[src/rtl/phase_sequencer.sv]
// Multi-phase timing sequencer: steps through NUM_PH phases of programmable length,
// driving the demux selector, per-phase end strobe and register-bank write enable.
//
// state | meaning
// IDLE  | waiting for i_start, outputs quiet
// RUN   | stepping phases, o_busy high
// DONE  | one-cycle o_done pulse after a single-shot round
module phase_sequencer #(
  parameter int CNT_W    = 4,
  parameter int NUM_PH   = 3,
  parameter int SEL_W    = 2,
  parameter int WR_PHASE = 2
) (
  input  logic             clk,
  input  logic             reset,
  input  logic             i_start,
  input  logic             i_mode,
  input  logic             i_stall,
  input  logic [CNT_W-1:0] i_period,
  output logic             o_busy,
  output logic [SEL_W-1:0] o_phase_sel,
  output logic             o_phase_strobe,
  output logic             o_e_write_br,
  output logic             o_done
);

  typedef enum logic [1:0] {S_IDLE, S_RUN, S_DONE} state_t;

  localparam logic [CNT_W-1:0] ONE      = CNT_W'(1);
  localparam logic [SEL_W-1:0] WR_SEL   = SEL_W'(WR_PHASE);
  localparam logic [SEL_W-1:0] LAST_SEL = SEL_W'(NUM_PH - 1);

  state_t           state_q, state_d;
  logic [CNT_W-1:0] cnt_q, cnt_d;
  logic [CNT_W-1:0] period_q, period_d;
  logic [SEL_W-1:0] phase_q, phase_d;
  logic [CNT_W-1:0] period_in;
  logic             last;

  // A programmed period of 0 behaves as a one-cycle phase.
  assign period_in = (i_period == '0) ? ONE : i_period;

  always_ff @(posedge clk) begin
    if (reset) begin
      state_q  <= S_IDLE;
      cnt_q    <= '0;
      phase_q  <= '0;
      period_q <= ONE;
    end else begin
      state_q  <= state_d;
      cnt_q    <= cnt_d;
      phase_q  <= phase_d;
      period_q <= period_d;
    end
  end

  always_comb begin
    state_d        = state_q;
    cnt_d          = cnt_q;
    phase_d        = phase_q;
    period_d       = period_q;
    last           = 1'b0;
    o_busy         = 1'b0;
    o_phase_sel    = '0;
    o_phase_strobe = 1'b0;
    o_e_write_br   = 1'b0;
    o_done         = 1'b0;
    case (state_q)
      S_IDLE: begin
        if (i_start) begin
          state_d  = S_RUN;
          cnt_d    = '0;
          phase_d  = '0;
          period_d = period_in;
        end
      end
      S_RUN: begin
        o_busy         = 1'b1;
        o_phase_sel    = phase_q;
        last           = (cnt_q == period_q - ONE) && !i_stall;
        o_phase_strobe = last;
        o_e_write_br   = last && (phase_q == WR_SEL);
        if (!i_stall) begin
          if (!last) begin
            cnt_d = cnt_q + ONE;
          end else if (phase_q != LAST_SEL) begin
            cnt_d   = '0;
            phase_d = phase_q + SEL_W'(1);
          end else if (i_mode) begin
            // Round wrap in continuous mode picks up a fresh period.
            cnt_d    = '0;
            phase_d  = '0;
            period_d = period_in;
          end else begin
            state_d = S_DONE;
            cnt_d   = '0;
            phase_d = '0;
          end
        end
      end
      S_DONE: begin
        o_done  = 1'b1;
        state_d = S_IDLE;
      end
      default: state_d = S_IDLE;
    endcase
  end

endmodule

[config.mk]
export PLATFORM = ihp-sg13g2
export DESIGN_NAME = phase_sequencer
export DESIGN_NICKNAME = d
export VERILOG_FILES = /design/src/rtl/phase_sequencer.sv
export SDC_FILE = /design/constraint.sdc
export NUM_CORES = 1
export LEC_CHECK = 0
export ABC_AREA = 0
export BUFFER_PORTS_ARGS = -buffer_cell sg13g2_buf_2
export CORE_AREA = 22 22 85 88
export DETAILED_ROUTE_END_ITERATION = 16
export DIE_AREA = 0 0 107 110
export PLACE_DENSITY = 0.71
export REMOVE_ABC_BUFFERS = 1
export SETUP_SLACK_MARGIN = 0.4
export SKIP_CTS_REPAIR_TIMING = 1
export SYNTH_ARGS = -nofsm -noshare
export SYNTH_HDL_FRONTEND = slang
export SYNTH_SLANG_ARGS = --single-unit
[constraint.sdc]
create_clock -name clk -period 1.4 [get_ports clk]
set_clock_uncertainty 0.15 [all_clocks]
set_input_delay 0.07 -clock clk [delete_from_list [all_inputs] [get_ports clk]]
set_output_delay 0.07 -clock clk [all_outputs]
set_load 0.03 [all_outputs]
[ihp-sg13g2_excerpts/config.mk]
# Excerpt of ihp-sg13g2/config.mk
# A value set with ?= is a default, which the design's own settings replace.
export DONT_USE_CELLS += \
sg13g2_lgcp_1 \
sg13g2_sighold \
sg13g2_slgcp_1 \
sg13g2_dfrbp_2
export CORE_MARGIN ?= 17.5
export PLACE_DENSITY ?= 0.65
export MIN_ROUTING_LAYER    ?= Metal2
export MAX_ROUTING_LAYER    ?= Metal5
[ihp-sg13g2_excerpts/tech.lef]
# Excerpt of ihp-sg13g2/lef/sg13g2_tech.lef
LAYER Metal2
  TYPE ROUTING ;
  DIRECTION VERTICAL ;
  PITCH 0.48 ;
  WIDTH 0.20 ;
END Metal2
LAYER Metal3
  TYPE ROUTING ;
  DIRECTION HORIZONTAL ;
  PITCH 0.42 ;
  WIDTH 0.20 ;
END Metal3
LAYER Metal4
  TYPE ROUTING ;
  DIRECTION VERTICAL ;
  PITCH 0.48 ;
  WIDTH 0.20 ;
END Metal4
LAYER Metal5
  TYPE ROUTING ;
  DIRECTION HORIZONTAL ;
  PITCH 0.42 ;
  WIDTH 0.20 ;
END Metal5
# Excerpt of ihp-sg13g2/lef/sg13g2_stdcell.lef
SITE CoreSite
  CLASS CORE ;
  SIZE 0.48 BY 3.78 ;
END CoreSite
[ihp-sg13g2_excerpts/setRC.tcl]
# Excerpt of ihp-sg13g2/setRC.tcl
# Resistance in kohm and capacitance in pF, per um of wire. Final timing uses extracted values instead.
set_layer_rc -layer Metal2 -resistance 2.53519E-03 -capacitance 1.69121E-04
set_layer_rc -layer Metal3 -resistance 1.54329E-03 -capacitance 1.82832E-04
set_layer_rc -layer Metal4 -resistance 6.31424E-04 -capacitance 1.66454E-04
set_layer_rc -layer Metal5 -resistance 6.84051E-04 -capacitance 8.57431E-05
set_wire_rc -signal -resistance 2.07259E-03 -capacitance 1.73072E-04
set_wire_rc -clock -resistance 2.48603E-03 -capacitance 1.44812E-04
[ihp-sg13g2_excerpts/cells.lib]
/* Excerpt of the cell library that the flow read, with its values unchanged. Cells: for some kinds
   of gate, the type with the most instances after synthesis of the first run. It also covers part
   of the worst setup path after synthesis of the first run. Some of that path's arcs have their
   delay table, in full. Other cells, attributes and tables are omitted. */
/* ihp-sg13g2/lib/sg13g2_stdcell_typ_1p20V_25C.lib */
library (sg13g2_stdcell_typ_1p20V_25C) {
  delay_model : table_lookup;
  capacitive_load_unit (1,pf);
  leakage_power_unit : "1pW";
  time_unit : "1ns";
  voltage_unit : "1V";
  input_threshold_pct_fall : 50;
  input_threshold_pct_rise : 50;
  nom_temperature : 25;
  nom_voltage : 1.2;
  output_threshold_pct_fall : 50;
  output_threshold_pct_rise : 50;
  slew_lower_threshold_pct_fall : 20;
  slew_lower_threshold_pct_rise : 20;
  slew_upper_threshold_pct_fall : 80;
  slew_upper_threshold_pct_rise : 80;
  operating_conditions (sg13g2_stdcell_typ_1p20V_25C) {
    process : 1;
    temperature : 25;
    voltage : 1.2;
  }
  lu_table_template (TIMING_DELAY_7x7ds1) {
    variable_1 : input_net_transition;
    variable_2 : total_output_net_capacitance;
  }
  cell (sg13g2_dfrbpq_1) {
    area : 48.9888;
    cell_leakage_power : 510.516;
    pin (Q) {
      direction : "output";
      function : "IQ";
    }
    pin (CLK) {
      direction : "input";
      capacitance : 0.00276968;
      rise_capacitance : 0.00296935;
      fall_capacitance : 0.00253673;
    }
    pin (D) {
      direction : "input";
      capacitance : 0.00141962;
      rise_capacitance : 0.00140953;
      fall_capacitance : 0.00142972;
    }
    pin (RESET_B) {
      direction : "input";
      capacitance : 0.00508666;
      rise_capacitance : 0.00509659;
      fall_capacitance : 0.00507838;
    }
    ff (IQ,IQN) {
      clear : "RESET_B'";
      clocked_on : "CLK";
      next_state : "D";
    }
  }
  cell (sg13g2_inv_1) {
    area : 5.4432;
    cell_leakage_power : 63.0032;
    pin (Y) {
      direction : "output";
      function : "!(A)";
    }
    pin (A) {
      direction : "input";
      capacitance : 0.00286745;
      rise_capacitance : 0.0029192;
      fall_capacitance : 0.00281571;
    }
  }
  cell (sg13g2_nand3b_1) {
    area : 12.7008;
    cell_leakage_power : 134.524;
    pin (Y) {
      direction : "output";
      function : "!(!A_N*B*C)";
    }
    pin (A_N) {
      direction : "input";
      capacitance : 0.00222256;
      rise_capacitance : 0.00225252;
      fall_capacitance : 0.00219259;
    }
    pin (B) {
      direction : "input";
      capacitance : 0.00297309;
      rise_capacitance : 0.00307879;
      fall_capacitance : 0.00286738;
    }
    pin (C) {
      direction : "input";
      capacitance : 0.00298984;
      rise_capacitance : 0.00311115;
      fall_capacitance : 0.00286853;
    }
  }
  cell (sg13g2_nor3_1) {
    area : 9.072;
    cell_leakage_power : 95.0841;
    pin (Y) {
      direction : "output";
      function : "!(A+B+C)";
      timing () {
        related_pin : "B";
        timing_sense : negative_unate;
        timing_type : combinational;
        cell_rise (TIMING_DELAY_7x7ds1) {
          index_1 ("0.0186, 0.0966, 0.174, 0.3294, 0.6408, 1.263, 2.5074");
          index_2 ("0.001, 0.0234, 0.039, 0.0648, 0.108, 0.18, 0.3");
          values ( \
            "0.0713288, 0.270165, 0.406929, 0.632144, 1.00944, 1.63824, 2.68612", \
            "0.0964829, 0.298894, 0.436026, 0.66196, 1.03993, 1.66866, 2.71678", \
            "0.112423, 0.325133, 0.462346, 0.688677, 1.06671, 1.69619, 2.74478", \
            "0.133441, 0.375226, 0.51581, 0.743072, 1.12124, 1.75103, 2.80035", \
            "0.161297, 0.45986, 0.614888, 0.851935, 1.23404, 1.86441, 2.91316", \
            "0.203621, 0.587076, 0.772111, 1.03961, 1.44614, 2.08793, 3.13766", \
            "0.268895, 0.768212, 1.00489, 1.33168, 1.80298, 2.50073, 3.58586" \
          );
        }
      }
    }
    pin (A) {
      direction : "input";
      capacitance : 0.00301098;
      rise_capacitance : 0.00297013;
      fall_capacitance : 0.00305182;
    }
    pin (B) {
      direction : "input";
      capacitance : 0.00302226;
      rise_capacitance : 0.00301265;
      fall_capacitance : 0.00303188;
    }
    pin (C) {
      direction : "input";
      capacitance : 0.00289876;
      rise_capacitance : 0.00297618;
      fall_capacitance : 0.00282134;
    }
  }
  cell (sg13g2_o21ai_1) {
    area : 9.072;
    cell_leakage_power : 126.64;
    pin (Y) {
      direction : "output";
      function : "!((A1+A2)*B1)";
    }
    pin (A1) {
      direction : "input";
      capacitance : 0.00337155;
      rise_capacitance : 0.00346418;
      fall_capacitance : 0.00327892;
    }
    pin (A2) {
      direction : "input";
      capacitance : 0.0033406;
      rise_capacitance : 0.00352754;
      fall_capacitance : 0.00315366;
    }
    pin (B1) {
      direction : "input";
      capacitance : 0.00320963;
      rise_capacitance : 0.00329962;
      fall_capacitance : 0.00311964;
    }
  }
  cell (sg13g2_or2_1) {
    area : 9.072;
    pin (X) {
      direction : "output";
      function : "(A+B)";
      timing () {
        related_pin : "B";
        timing_sense : positive_unate;
        timing_type : combinational;
        cell_fall (TIMING_DELAY_7x7ds1) {
          index_1 ("0.0186, 0.0966, 0.174, 0.3294, 0.6408, 1.263, 2.5074");
          index_2 ("0.001, 0.0234, 0.039, 0.0648, 0.108, 0.18, 0.3");
          values ( \
            "0.0860163, 0.150795, 0.186651, 0.244755, 0.340859, 0.500857, 0.767174", \
            "0.117977, 0.183621, 0.219802, 0.277703, 0.373874, 0.533891, 0.800031", \
            "0.140645, 0.207804, 0.244218, 0.302437, 0.398807, 0.558768, 0.825166", \
            "0.173712, 0.24389, 0.280525, 0.338969, 0.435678, 0.595908, 0.862273", \
            "0.219241, 0.296161, 0.333912, 0.39195, 0.488291, 0.648049, 0.914875", \
            "0.278542, 0.368128, 0.406942, 0.465618, 0.561354, 0.720658, 0.987016", \
            "0.355177, 0.464747, 0.507278, 0.568846, 0.667107, 0.827075, 1.09223" \
          );
        }
      }
    }
    pin (A) {
      direction : "input";
      capacitance : 0.00246875;
      rise_capacitance : 0.0024593;
      fall_capacitance : 0.00247819;
    }
    pin (B) {
      direction : "input";
      capacitance : 0.00229712;
      rise_capacitance : 0.00234896;
      fall_capacitance : 0.00224527;
    }
  }
  cell (sg13g2_xnor2_1) {
    area : 14.5152;
    pin (Y) {
      direction : "output";
      function : "!(A^B)";
      timing () {
        related_pin : "A";
        timing_sense : non_unate;
        timing_type : combinational;
        cell_fall (TIMING_DELAY_7x7ds1) {
          index_1 ("0.0186, 0.0966, 0.174, 0.3294, 0.6408, 1.263, 2.5074");
          index_2 ("0.001, 0.0234, 0.039, 0.0648, 0.108, 0.18, 0.3");
          values ( \
            "0.0484446, 0.143705, 0.208369, 0.315082, 0.493501, 0.790725, 1.28599", \
            "0.0771565, 0.180533, 0.245791, 0.352727, 0.531286, 0.828727, 1.32394", \
            "0.0959418, 0.212407, 0.280224, 0.388321, 0.567113, 0.86474, 1.36094", \
            "0.121883, 0.265173, 0.340749, 0.455482, 0.637752, 0.935898, 1.43133", \
            "0.155637, 0.347975, 0.440099, 0.571461, 0.76965, 1.07788, 1.57575", \
            "0.196642, 0.470174, 0.590158, 0.755653, 0.989255, 1.33343, 1.85695", \
            "0.25427, 0.635361, 0.806141, 1.02867, 1.32892, 1.74617, 2.34417" \
          );
        }
      }
    }
    pin (A) {
      direction : "input";
      capacitance : 0.00562179;
      rise_capacitance : 0.00565498;
      fall_capacitance : 0.0055886;
    }
    pin (B) {
      direction : "input";
      capacitance : 0.00508831;
      rise_capacitance : 0.00510961;
      fall_capacitance : 0.00506701;
    }
  }
}
* Yosys cells after proc, flatten, opt, wreduce, memory -nomap -nowiden
Cells that the tools add are included. W data, S select, Z words.
Storage, ports and cells: register bits 12, bits in latches 0, RAM bits 0, ROM bits 0, bits of input ports 9, output and inout port bits 6, word-level logic and storage cells 55, memories kept 0
Operators by class: add/sub/neg operators 3, $mul 0, div/mod/pow operators 0, order comparisons 0, eq/ne operators 11, shifts and indexed selects 0, muxes and demuxes 27, bitwise gates (word level) 0, reduce and logical (&&, ||, !) cells 10
Operator list (number):
- $mux W4 | 9
- $mux W2 | 10
- $pmux W4 S2 | 2
- $ne A2 B2 Y1 const B | 7
- $pmux W2 S2 | 2
- $reduce_and A6 Y1 | 1
- $reduce_and A5 Y1 | 1
- $add A4 B1 Y4 const B | 1
- $eq A2 B2 Y1 const B | 2
- $eq A4 B4 Y1 | 1
- $logic_not A4 Y1 | 1
- $mux W1 | 4
- $reduce_and A4 Y1 | 1
- $sub A4 B1 Y4 const B | 1
- $reduce_and A3 Y1 | 1
- $add A2 B1 Y2 const B | 1
- $eq A2 B1 Y1 const B | 1
- $logic_and A1 B1 Y1 | 2
- $logic_not A2 Y1 | 1
- $reduce_bool A2 Y1 | 1
- $logic_not A1 Y1 | 1

* Longest topological paths before layout
Gate-level depths: netlist of the first run.
depth in word-level cells 7, mapped depth 8, gate-level depth less buffers 5

* Worst setup path before layout of the first run
Ideal clock, no wire load.
path kind register to output, start register period_q[0], end output port o_e_write_br, data arrival time 1131 ps, required time 1180 ps, path slack 49 ps, cell stages (with the launch flop) 7, buffers on the path 1, cells stage by stage dfrbpq_1 -> nor3_1 -> xnor2_1 -> or2_1 -> buf_4 -> or2_1 -> nor3_1
Between the ends: longest elaborated chain between the ends 5
RTL lines:
- start: declaration | RTL line 35 | logic [CNT_W-1:0] period_q, period_d;
- start signal: assignment | RTL line 53 | period_q <= period_d;
- $sub A4 B1 Y4 | RTL line 80 | last = (cnt_q == period_q - ONE) && !i_stall;
- $eq A4 B4 Y1 | RTL line 80
- $logic_and A1 B1 Y1 | RTL line 80
- $logic_and A1 B1 Y1 | RTL line 82 | o_e_write_br = last && (phase_q == WR_SEL);
- $mux W1 | RTL line 68 | case (state_q)
- end: declaration | RTL line 23 | output logic o_e_write_br,
No other way between the ends.

* Worst setup path in the final report of the first run
start register cnt_q[2], end register phase_q[0]
Between the ends: longest elaborated chain between the ends 4
RTL lines:
- start: declaration | RTL line 34 | logic [CNT_W-1:0] cnt_q, cnt_d;
- start signal: assignment | RTL line 51 | cnt_q <= cnt_d;
- $eq A4 B4 Y1 | RTL line 80
- $logic_and A1 B1 Y1 | RTL line 80
- $ne A2 B2 Y1 (no source line)
- $reduce_and A4 Y1 (no source line)
- end signal: assignment | RTL line 52 | phase_q <= phase_d;
- end: declaration | RTL line 36 | logic [SEL_W-1:0] phase_q, phase_d;
No other way between the ends. A chain may end at the register's enable or synchronous reset.

* Use of the excerpt's cells after synthesis of the first run
Instances and area:
- nor3_1 | number 17, area 154.2 um^2
- o21ai_1 | number 15, area 136.1 um^2
- inv_1 | number 13, area 70.8 um^2
- dfrbpq_1 | number 12, area 587.9 um^2
- nand3b_1 | number 10, area 127.0 um^2
- or2_1 | number 3, area 27.2 um^2
- xnor2_1 | number 2, area 29.0 um^2
- other types (19) | number 73, area 758.4 um^2
- total | number 145, area 1890.6 um^2

* Cell delays on the worst setup path before layout of the first run
Ideal clock, no wire load.
Start of the path: path kind register to output, launch clock arrival 0.0000 ns
Arc by arc:
- dfrbpq_1 | pins CLK to Q, transitions rise to fall, input slew 0.0000 ns, fanout 7, load 0.0202 pF, arc delay 0.1922 ns, arrival at the output 0.1922 ns
- nor3_1 | pins A to Y, transitions fall to rise, input slew 0.0695 ns, fanout 1, load 0.0056 pF, arc delay 0.1350 ns, arrival at the output 0.3273 ns
- xnor2_1 | pins A to Y, transitions rise to fall, input slew 0.1124 ns, fanout 3, load 0.0078 pF, arc delay 0.1130 ns, arrival at the output 0.4403 ns
- or2_1 | pins B to X, transitions fall to fall, input slew 0.0724 ns, fanout 3, load 0.0085 pF, arc delay 0.1299 ns, arrival at the output 0.5702 ns
- buf_4 | pins A to X, transitions fall to fall, input slew 0.0446 ns, fanout 10, load 0.0304 pF, arc delay 0.0954 ns, arrival at the output 0.6656 ns
- or2_1 | pins B to X, transitions fall to fall, input slew 0.0385 ns, fanout 3, load 0.0115 pF, arc delay 0.1247 ns, arrival at the output 0.7903 ns
- nor3_1 | pins B to Y, transitions fall to rise, input slew 0.0527 ns, fanout 1, load 0.0300 pF, arc delay 0.3407 ns, arrival at the output 1.1310 ns
At the end point: data arrival time 1.1310 ns, required time 1.1800 ns, path slack 0.0490 ns

==> out/qor.yml, run 1 <==
yosys:
  synth_ff_type: "dfrbpq_1"
  synth-seq-cells: 12
  ys_top_cells_by_count: "nor3_1, o21ai_1, inv_1"
  yosysMostFrequentCell: "nor3_1"
  netlist_area_sq_mm: 0.00189
  synthCells: 145
  synth_cell_type_count: 26
  synth_top_area_share_pct: 31.1
  synthTopCellsByArea: "dfrbpq_1, nor3_1, o21ai_1, nand3b_1, nor4_1"
  ys_warn_count: 1
  yosysSeqAreaShare_pct: 31.1
  synth_area_leader_cell: "dfrbpq_1"
  syn_area_per_cell_sq_um: 13.0
timing:
  final_max_slew_viol_count: 0
  grt_setup_unrepaired: "yes"
  hold_ws_ns: -0.0218
  fmax_ghz: 0.707
  setup_slack_ns: -0.0136
  hold_viol_final: 1
  drv_fanout: 0
  finalCriticalPeriod_ns: 1.41
  timing.final.crit_share_pct: 101
  setup-violations-final: 3
  slew_headroom_pct: 88.1
  max_slew.worst_pin.slew_ns: 0.298
grt:
  grt_pass1_wl_mm: 6.34
  grt_use_total_pct: 4.74
  grt_max_degree: 9
  first_global_vias: 1090
  antenna_found_initial: 0
  overflow: 0
power_and_ir_drop:
  p_sw_uw: 197
  power_frac_comb_pct: 26.4
  p_sw_share_pct: 24.0
  p_leak_nw: 116
  irDropWorstVdd_mv: 3.74
  power.density_cell_area_mw_per_mm2: 355
  seqPwrFrac_pct: 59.4
  p_total_uw: 822
  p_clk_share_pct: 14.3
  p_int_uw: 625
cells_and_area:
  post-route-util_pct: 57.3
  antenna_cells: 0
  nNetsFinal: 199
  final_area_sq_mm: 0.00232
  area_delta_synth_final_pct: 22.5
  layout-drive-gt1-share_pct: 20.2
  fill_cells: 241
critical_path:
  required_ns: 1.31
  path_class: "flop to flop"
  r2r-start: "cnt_q[2]$_SDFFE_PP0P_"
  startpoint_type: "flop"
  arrival_ns: 1.33
  cp_max_fo: 8
  cp-startpoint: "cnt_q[2]$_SDFFE_PP0P_"
  end_kind: "flop"
detailed_routing:
  wire_per_inst_microns: 20.7
  metal3_length_mm: 1.48
  wl_metal4_microns: 179
  drtIter0Drc: 89
  drt-total-wl_mm: 3.89
  dr.pass1.iters: 4
  vias_per_cell: 6.10
  drc_errors: 0
  vias: 1147
  wl_metal2_mm: 2.23
  ant_nets: 0
floorplanning:
  nWellTaps: 0
  die_h_microns: 110
  io_pins: 15
  fp.coreArea_sq_mm: 0.00404
  initial_core_util_pct: 46.8
  die_w_microns: 107
  fp.dieArea_sq_mm: 0.0118
  rows: 17
clocking:
  insertion_delay_ns: 0.17
  cts_buffers: 3
  clock_sinks: 12
  cts_buffer_depth: 2
  clkSlewWorstSetupHoldPaths_ns: 0.08
  htree_levels: 1
  cts-root-buf: "buf_2"
  tritoncts: "done"
run_status:
  violations: "hold timing, setup timing"
  outcome: "finished, violations left"
place:
  hpwl_mm: 2.96
  place.gp.congestion: 0.504
  placed_area_sq_mm: 0.00209
  port_buffers: 14
min_path:
  hp-class: "input port to flop"
  min_from: "i_mode"
job:
  cap_viol_max_count: 0
-- registers in the layout, summed over array words and instances, names as in the netlist --
name and flops:
cnt_q 4, state_q 2, phase_q 2, period_q 4
-- layout make-up --
cell class | count | area, sq um | area share [%]
tie | 12 | 87.1 | 3.76
timing repair buffer | 41 | 403 | 17.4
multi-input combinational | 107 | 1130 | 48.7
sequential | 12 | 599 | 25.9
inverter | 13 | 70.8 | 3.06
clock buffer | 3 | 27.2 | 1.18
-- logic make-up (layout without fill, tap and decap cells) --
family	after synthesis	in the layout	share of synthesized area (%)
flip-flops	12	12	31.1
XOR/XNOR	3	3	2.30
AO/OA/AOI/OAI	26	26	13.1
other	1	12	0.384
buffers and inverters	25	57	10.6
AND/OR/NAND/NOR	78	78	42.5
-- critical path: stages, from the launching register on --
cell and delay, ns:
dfrbpq_2 0.21, xor2_1 0.16, and2_1 0.12, a221oi_1 0.06, buf_2 0.10, buf_1 0.08, buf_8 0.08, buf_8 0.08
or4_1 0.21, nand3_1 0.05
-- worst paths after layout --
check | endpoint | slack [ns] | depth (start not counted)
setup reg to reg | phase_q[0]$_SDFFE_PP0P_ | -0.01 | 9
setup / recovery | phase_q[0]$_SDFFE_PP0P_ | -0.01 | 9
hold / removal | state_q[1]$_SDFFE_PP0P_ | -0.02 | 3
hold reg to reg | state_q[0]$_SDFFE_PP0P_ | 0.19 | 1
-- per-layer routing --
layer	part of all wire [%]	global-route usage, %
Metal3	38	5.99
Metal5	0	0
Metal2	57	13.8
Metal4	4.6	0.0817
-- placed cells by master, fill, tap and decap left out, drive strengths merged, types with 3 or more instances in the layout --
master	synthesis	routed
a21oi	8	8
nand2b	4	4
nand3	8	8
buf	12	43
nand3b	10	10
dfrbpq	12	12
tiehi	1	12
nor3	17	17
or4	4	4
nor4	11	11
nand2	5	5
or2	3	3
o21ai	15	15
nor2	9	9
inv	13	13
-- power by group through the flow --
stage	Combinational, mW	Clock, mW	Sequential (mW)
after global placement	0.152	0	0.494
after floorplan	0.0951	0	0.493
after global routing	0.233	0.135	0.488
after CTS	0.159	0.121	0.484
final	0.217	0.117	0.488
after detailed placement	0.159	0	0.495
-- through the flow --
| stage | setup WS (ns) | std cells | setup TNS, ns | hold WS [ns] |
|---|---|---|---|---|
| floorplan | -0.272 | 144 | -2.97 | -0.0273 |
| global placement | 0.0808 | 174 | 0 | 0.139 |
| detailed placement | 0.0301 | 174 | 0 | 0.152 |
| CTS | -0.153 | 177 | -0.219 | -0.0351 |
| global route | -0.104 | 188 | -0.464 | -0.0350 |
| finish | -0.0136 | 188 | -0.0322 | -0.0218 |
No activity file was read; power rests on OpenSTA's default activity.
==> inputs of run 2 (changes only) <==
--- a/config.mk
+++ b/config.mk
@@ -7,9 +7,9 @@
 export LEC_CHECK = 0
 export ABC_AREA = 0
 export BUFFER_PORTS_ARGS = -buffer_cell sg13g2_buf_2
-export CORE_AREA = 22 22 85 88
+export CORE_AREA = 18 18 81 84
 export DETAILED_ROUTE_END_ITERATION = 16
-export DIE_AREA = 0 0 107 110
+export DIE_AREA = 0 0 99 102
 export PLACE_DENSITY = 0.71
 export REMOVE_ABC_BUFFERS = 1
 export SETUP_SLACK_MARGIN = 0.4
==> run 2 against run 1 <==
  * The run ends with setup timing unresolved
  * Register-to-register slack improved by 0.03 ns
  * Total power rose by 2.5%
  * Non-clock buffer count up 11
  * First-iteration DRC count up 2.2%
==> out/qor.yml, run 2 (synthesis results as in run 1) <==
run_status:
  outcome: "finished, violations left"
  violations: "setup timing"
floorplanning:
  io_pins: 15
  fp.dieArea_sq_mm: 0.0101
  rows: 17
  die_h_microns: 102
  die_w_microns: 99
  initial_core_util_pct: 47.1
  fp.coreArea_sq_mm: 0.00401
  nWellTaps: 0
timing:
  slew_headroom_pct: 89.9
  finalCriticalPeriod_ns: 1.42
  final_max_slew_viol_count: 0
  max_slew.worst_pin.slew_ns: 0.253
  timing.final.crit_share_pct: 102
  finalSetupTns_ns: -0.0237
  grt_setup_unrepaired: "yes"
  drv_fanout: 0
  hold_viol_final: 0
  fmax_ghz: 0.702
  setup_slack_ns: -0.0237
  setup-violations-final: 1
cells_and_area:
  reg_top3: "cnt_q: 4 flops, period_q: 4 flops"
  final_common_cell: "buf_1"
  fill_cells: 221
  most-common-layout-cells: "buf_1, nor3_1, o21ai_1, buf_2"
  layout-drive-gt1-share_pct: 20.6
  post-route-util_pct: 62.5
  final_area_sq_mm: 0.00251
  stdcell_count: 199
  antenna_cells: 0
  area_delta_synth_final_pct: 32.6
  nNetsFinal: 210
place:
  hpwl_mm: 2.77
  port_buffers: 14
  placed_area_sq_mm: 0.00212
  dp_cells: 177
  place.gp.congestion: 0.515
  place_ws_ns: -0.00861
grt:
  grt_pass1_wl_mm: 6.00
  grt_max_degree: 9
  overflow: 0
  first_global_vias: 1093
  antenna_found_initial: 0
  grt_use_total_pct: 5.14
clocking:
  cts-root-buf: "buf_2"
  clkSlewWorstSetupHoldPaths_ns: 0.07
  tritoncts: "done"
  htree_levels: 1
  cts_buffers: 3
  cts_buffer_depth: 2
  clock_sinks: 12
  insertion_delay_ns: 0.17
critical_path:
  r2r-start: "period_q[2]$_SDFFE_PP0P_"
  path_class: "flop to output pin"
  cpPeakStageDelay_ns: 0.22
  slowest_stage: "dfrbpq_2"
  required_ns: 1.18
  arrival_ns: 1.20
  path_cells: "xor2_1 > and2_1 > a221oi_1 > buf_2 > or2_1 > nor3_2 > buf_8"
  end_kind: "output pin"
  r2r_slack_ns: 0.02
  startpoint_type: "flop"
  reg2reg_to: "phase_q[1]$_SDFFE_PP0P_"
  r2r_cells: 8
  critical_path.top_delay_family: "simple AND/OR/NAND/NOR gates"
  cp_max_fo: 4
  cp_num_buf_inv: 2
min_path:
  holdPathEnd: "state_q[0]$_SDFFE_PP0P_"
  min_delay_path_depth: 3
  min_from: "reset"
  hp-class: "input port to flop"
detailed_routing:
  drtIter0Drc: 91
  drc_errors: 0
  vias_per_cell: 5.93
  vias: 1181
  wire_per_inst_microns: 19.6
  wl_metal2_mm: 2.11
  wl_metal4_microns: 202
  dr.pass1.iters: 4
  metal3_length_mm: 1.60
  drt-total-wl_mm: 3.91
  ant_nets: 0
power_and_ir_drop:
  p_leak_nw: 107
  power.density_cell_area_mw_per_mm2: 336
  irDropWorstVdd_mv: 1.27
job:
  cap_viol_max_count: 0
run 2: cell count changes in the layout (fill, tap and decap cells not counted), moves of 2 or more:
| cell | delta |
|---|---|
| buf_1 | +9 |
| nor2_2 | +2 |
| buf_8 | +6 |
| buf_2 | -5 |
| nor2_1 | -2 |
run 2: tightest hold or removal path: stages:
cell,delay [ns]
buf_2,0.09
buf_1,0.11
nor4_2,0.05
run 2: stage by stage:
step                      hold WS (ns)  total power, mW
after floorplan                -0.0273            0.588
after CTS                      -0.0401            0.761
after detailed placement         0.151            0.651
after global placement           0.140            0.646
final                           0.0336            0.843
after global routing            0.0171            0.883
run 2: layer usage:
metal,vias to the layer above,share of wire [%],GRT usage [%]
Metal1,615,-,-
Metal2,529,54,13.7
Metal3,37,41,7.51
Metal4,0,5.2,0
Metal5,-,0,0
run 2: worst max path at each step:
stage                        startpoint  slack, ns                       to  depth (start not counted)
3_5_place_dp   period_q[2]$_SDFFE_PP0P_     -0.009    cnt_q[1]$_SDFFE_PP0P_                          7
2_1_floorplan     cnt_q[2]$_SDFFE_PP0P_      -0.27  phase_q[0]$_SDFFE_PP0P_                          5
6_report       period_q[2]$_SDFFE_PP0P_      -0.02             o_e_write_br                          7
4_1_cts        period_q[0]$_SDFFE_PP1P_      -0.12             o_e_write_br                          6
3_3_place_gp   period_q[2]$_SDFFE_PP0P_       0.03    cnt_q[1]$_SDFFE_PP0P_                          7
5_1_grt        period_q[0]$_SDFFE_PP1P_      -0.11             o_e_write_br                          6
run 2: report_power, final:
part | internal [mW] | switching, mW
Combinational | 0.124 | 0.118
Clock | 0.0430 | 0.0696
Sequential | 0.477 | 0.0106
Total | 0.644 | 0.198
run 2: final cells by class:
| type | instances | area (sq um) | share of cell area [%] |
|---|---|---|---|
| tie cells | 12 | 87.1 | 3.47 |
| multi-input cells | 107 | 1140 | 45.4 |
| inverters | 13 | 76.2 | 3.04 |
| repair buffers | 52 | 581 | 23.2 |
| flip-flops and latches | 12 | 597 | 23.8 |
| clock buffers | 3 | 27.2 | 1.09 |
==> inputs of run 3 (changes only) <==
--- a/config.mk
+++ b/config.mk
@@ -5,12 +5,11 @@
 export SDC_FILE = /design/constraint.sdc
 export NUM_CORES = 1
 export LEC_CHECK = 0
-export ABC_AREA = 0
 export BUFFER_PORTS_ARGS = -buffer_cell sg13g2_buf_2
 export CORE_AREA = 18 18 81 84
 export DETAILED_ROUTE_END_ITERATION = 16
 export DIE_AREA = 0 0 99 102
-export PLACE_DENSITY = 0.71
+export PLACE_DENSITY = 0.69
 export REMOVE_ABC_BUFFERS = 1
 export SETUP_SLACK_MARGIN = 0.4
 export SKIP_CTS_REPAIR_TIMING = 1
==> run 3 against run 2 <==
  * The flow finishes with violations (hold timing, setup timing)
  * Total power fell by 5.5%
  * Clock power barely moved
  * First-iteration DRC count grew 16%
  * Hold slack worse by 0.053 ns
  * Final cell count down 4.5%
  * Via count is 4.7% lower
  * Highest routed layer unchanged
==> out/qor.yml, run 3 (synthesis results as in run 1) <==
run_status:
  outcome: "finished, violations left"
  violations: "hold timing, setup timing"
timing:
  slew_headroom_pct: 88.7
  setup-violations-final: 2
  max_slew.worst_pin.slew_ns: 0.283
  finalSetupTns_ns: -0.126
  setup_slack_ns: -0.0838
  drv_fanout: 0
  fmax_ghz: 0.674
  hold_viol_final: 1
  timing.final.crit_share_pct: 106
  grt_setup_unrepaired: "yes"
  hold_ws_ns: -0.0197
  finalCriticalPeriod_ns: 1.48
  final_max_slew_viol_count: 0
floorplanning:
  fp.dieArea_sq_mm: 0.0101
  die_w_microns: 99
  io_pins: 15
  initial_core_util_pct: 47.1
  nWellTaps: 0
  fp.coreArea_sq_mm: 0.00401
  rows: 17
  die_h_microns: 102
cells_and_area:
  final_area_sq_mm: 0.00237
  stdcell_count: 190
  reg_top3: "cnt_q: 4 flops, period_q: 4 flops"
  fill_cells: 230
  post-route-util_pct: 59.1
  most-common-layout-cells: "buf_2, buf_1, o21ai_1, nor3_1, inv_1"
  antenna_cells: 0
  nNetsFinal: 201
  layout-drive-gt1-share_pct: 23.7
  area_delta_synth_final_pct: 25.3
  final_common_cell: "buf_2"
detailed_routing:
  wl_metal2_mm: 2.27
  drt-total-wl_mm: 3.87
  drc_errors: 0
  wl_metal4_microns: 85
  drtIter0Drc: 106
  wire_per_inst_microns: 20.4
  ant_nets: 0
  vias_per_cell: 5.92
  vias: 1125
  dr.pass1.iters: 4
  metal3_length_mm: 1.51
min_path:
  hp-class: "input port to flop"
critical_path:
  end_kind: "output pin"
  cpPeakStageDelay_ns: 0.21
  slowest_stage: "dfrbpq_2"
  cp_num_buf_inv: 2
  critical_path.top_delay_family: "simple AND/OR/NAND/NOR gates"
  required_ns: 1.18
  arrival_ns: 1.26
  startpoint_type: "flop"
  path_class: "flop to output pin"
  cp_max_fo: 5
  path_cells: "xor2_1 > and2_1 > a221oi_1 > buf_2 > or2_1 > nor3_2 > buf_8"
power_and_ir_drop:
  p_leak_nw: 113
  irDropWorstVdd_mv: 2.32
  power.density_cell_area_mw_per_mm2: 336
clocking:
  cts_buffer_depth: 2
  clock_sinks: 12
  cts-root-buf: "buf_2"
  clkSlewWorstSetupHoldPaths_ns: 0.07
  htree_levels: 1
  tritoncts: "done"
  cts_buffers: 3
  insertion_delay_ns: 0.17
place:
  port_buffers: 14
  placed_area_sq_mm: 0.00212
  dp_cells: 178
  hpwl_mm: 2.89
  place.gp.congestion: 0.549
job:
  cap_viol_max_count: 0
grt:
  grt_pass1_wl_mm: 6.11
  first_global_vias: 1051
  grt_max_degree: 9
  antenna_found_initial: 0
  grt_use_total_pct: 5.37
  overflow: 0
run 3: changes by cell type in the layout (fill, tap and decap cells not counted), sizes merged:
cell	delta
dlygate4sd3	-1
buf	-8
run 3: report_power, final:
| group | internal [mW] | switching [mW] |
|---|---|---|
| clock network | 0.0430 | 0.0690 |
| logic | 0.0864 | 0.108 |
| registers | 0.478 | 0.0115 |
| total | 0.607 | 0.189 |
run 3: per-stage QoR:
step                total power, mW  worst slack, ns
detailed placement            0.655           0.0501
global placement              0.652           0.0897
CTS                           0.766           -0.161
finish                        0.796          -0.0838
global route                  0.833           -0.154
floorplan                     0.588           -0.272
run 3: tightest hold or removal path, stage by stage:
cell and delay, ns:
buf_2 0.06, or3_1 0.10, nor4_2 0.05
run 3: cell type report:
class | count | area, sq um | share of cell area [%]
inverters | 13 | 70.8 | 2.99
multi-input cells | 107 | 1140 | 48.2
tie cells | 12 | 87.1 | 3.68
flip-flops and latches | 12 | 601 | 25.3
clock buffers | 3 | 27.2 | 1.15
repair buffers | 43 | 441 | 18.6
run 3: path summary, 6_finish.rpt:
| path | start | to | slack [ns] | cells past startpoint |
|---|---|---|---|---|
| max | period_q[2]$_SDFFE_PP0P_ | o_e_write_br | -0.08 | 7 |
| min | i_mode | state_q[1]$_SDFFE_PP0P_ | -0.02 | 3 |
| max reg2reg | period_q[2]$_SDFFE_PP0P_ | phase_q[0]$_SDFFE_PP0P_ | 0.06 | 7 |
| min reg2reg | state_q[1]$_SDFFE_PP0P_ | state_q[0]$_SDFFE_PP0P_ | 0.22 | 2 |
run 3: metal layers:
metal	global-route usage, %	share of wire [%]
Metal2	15.1	59
Metal3	7.21	39
Metal4	0	2.2
Metal5	0	0
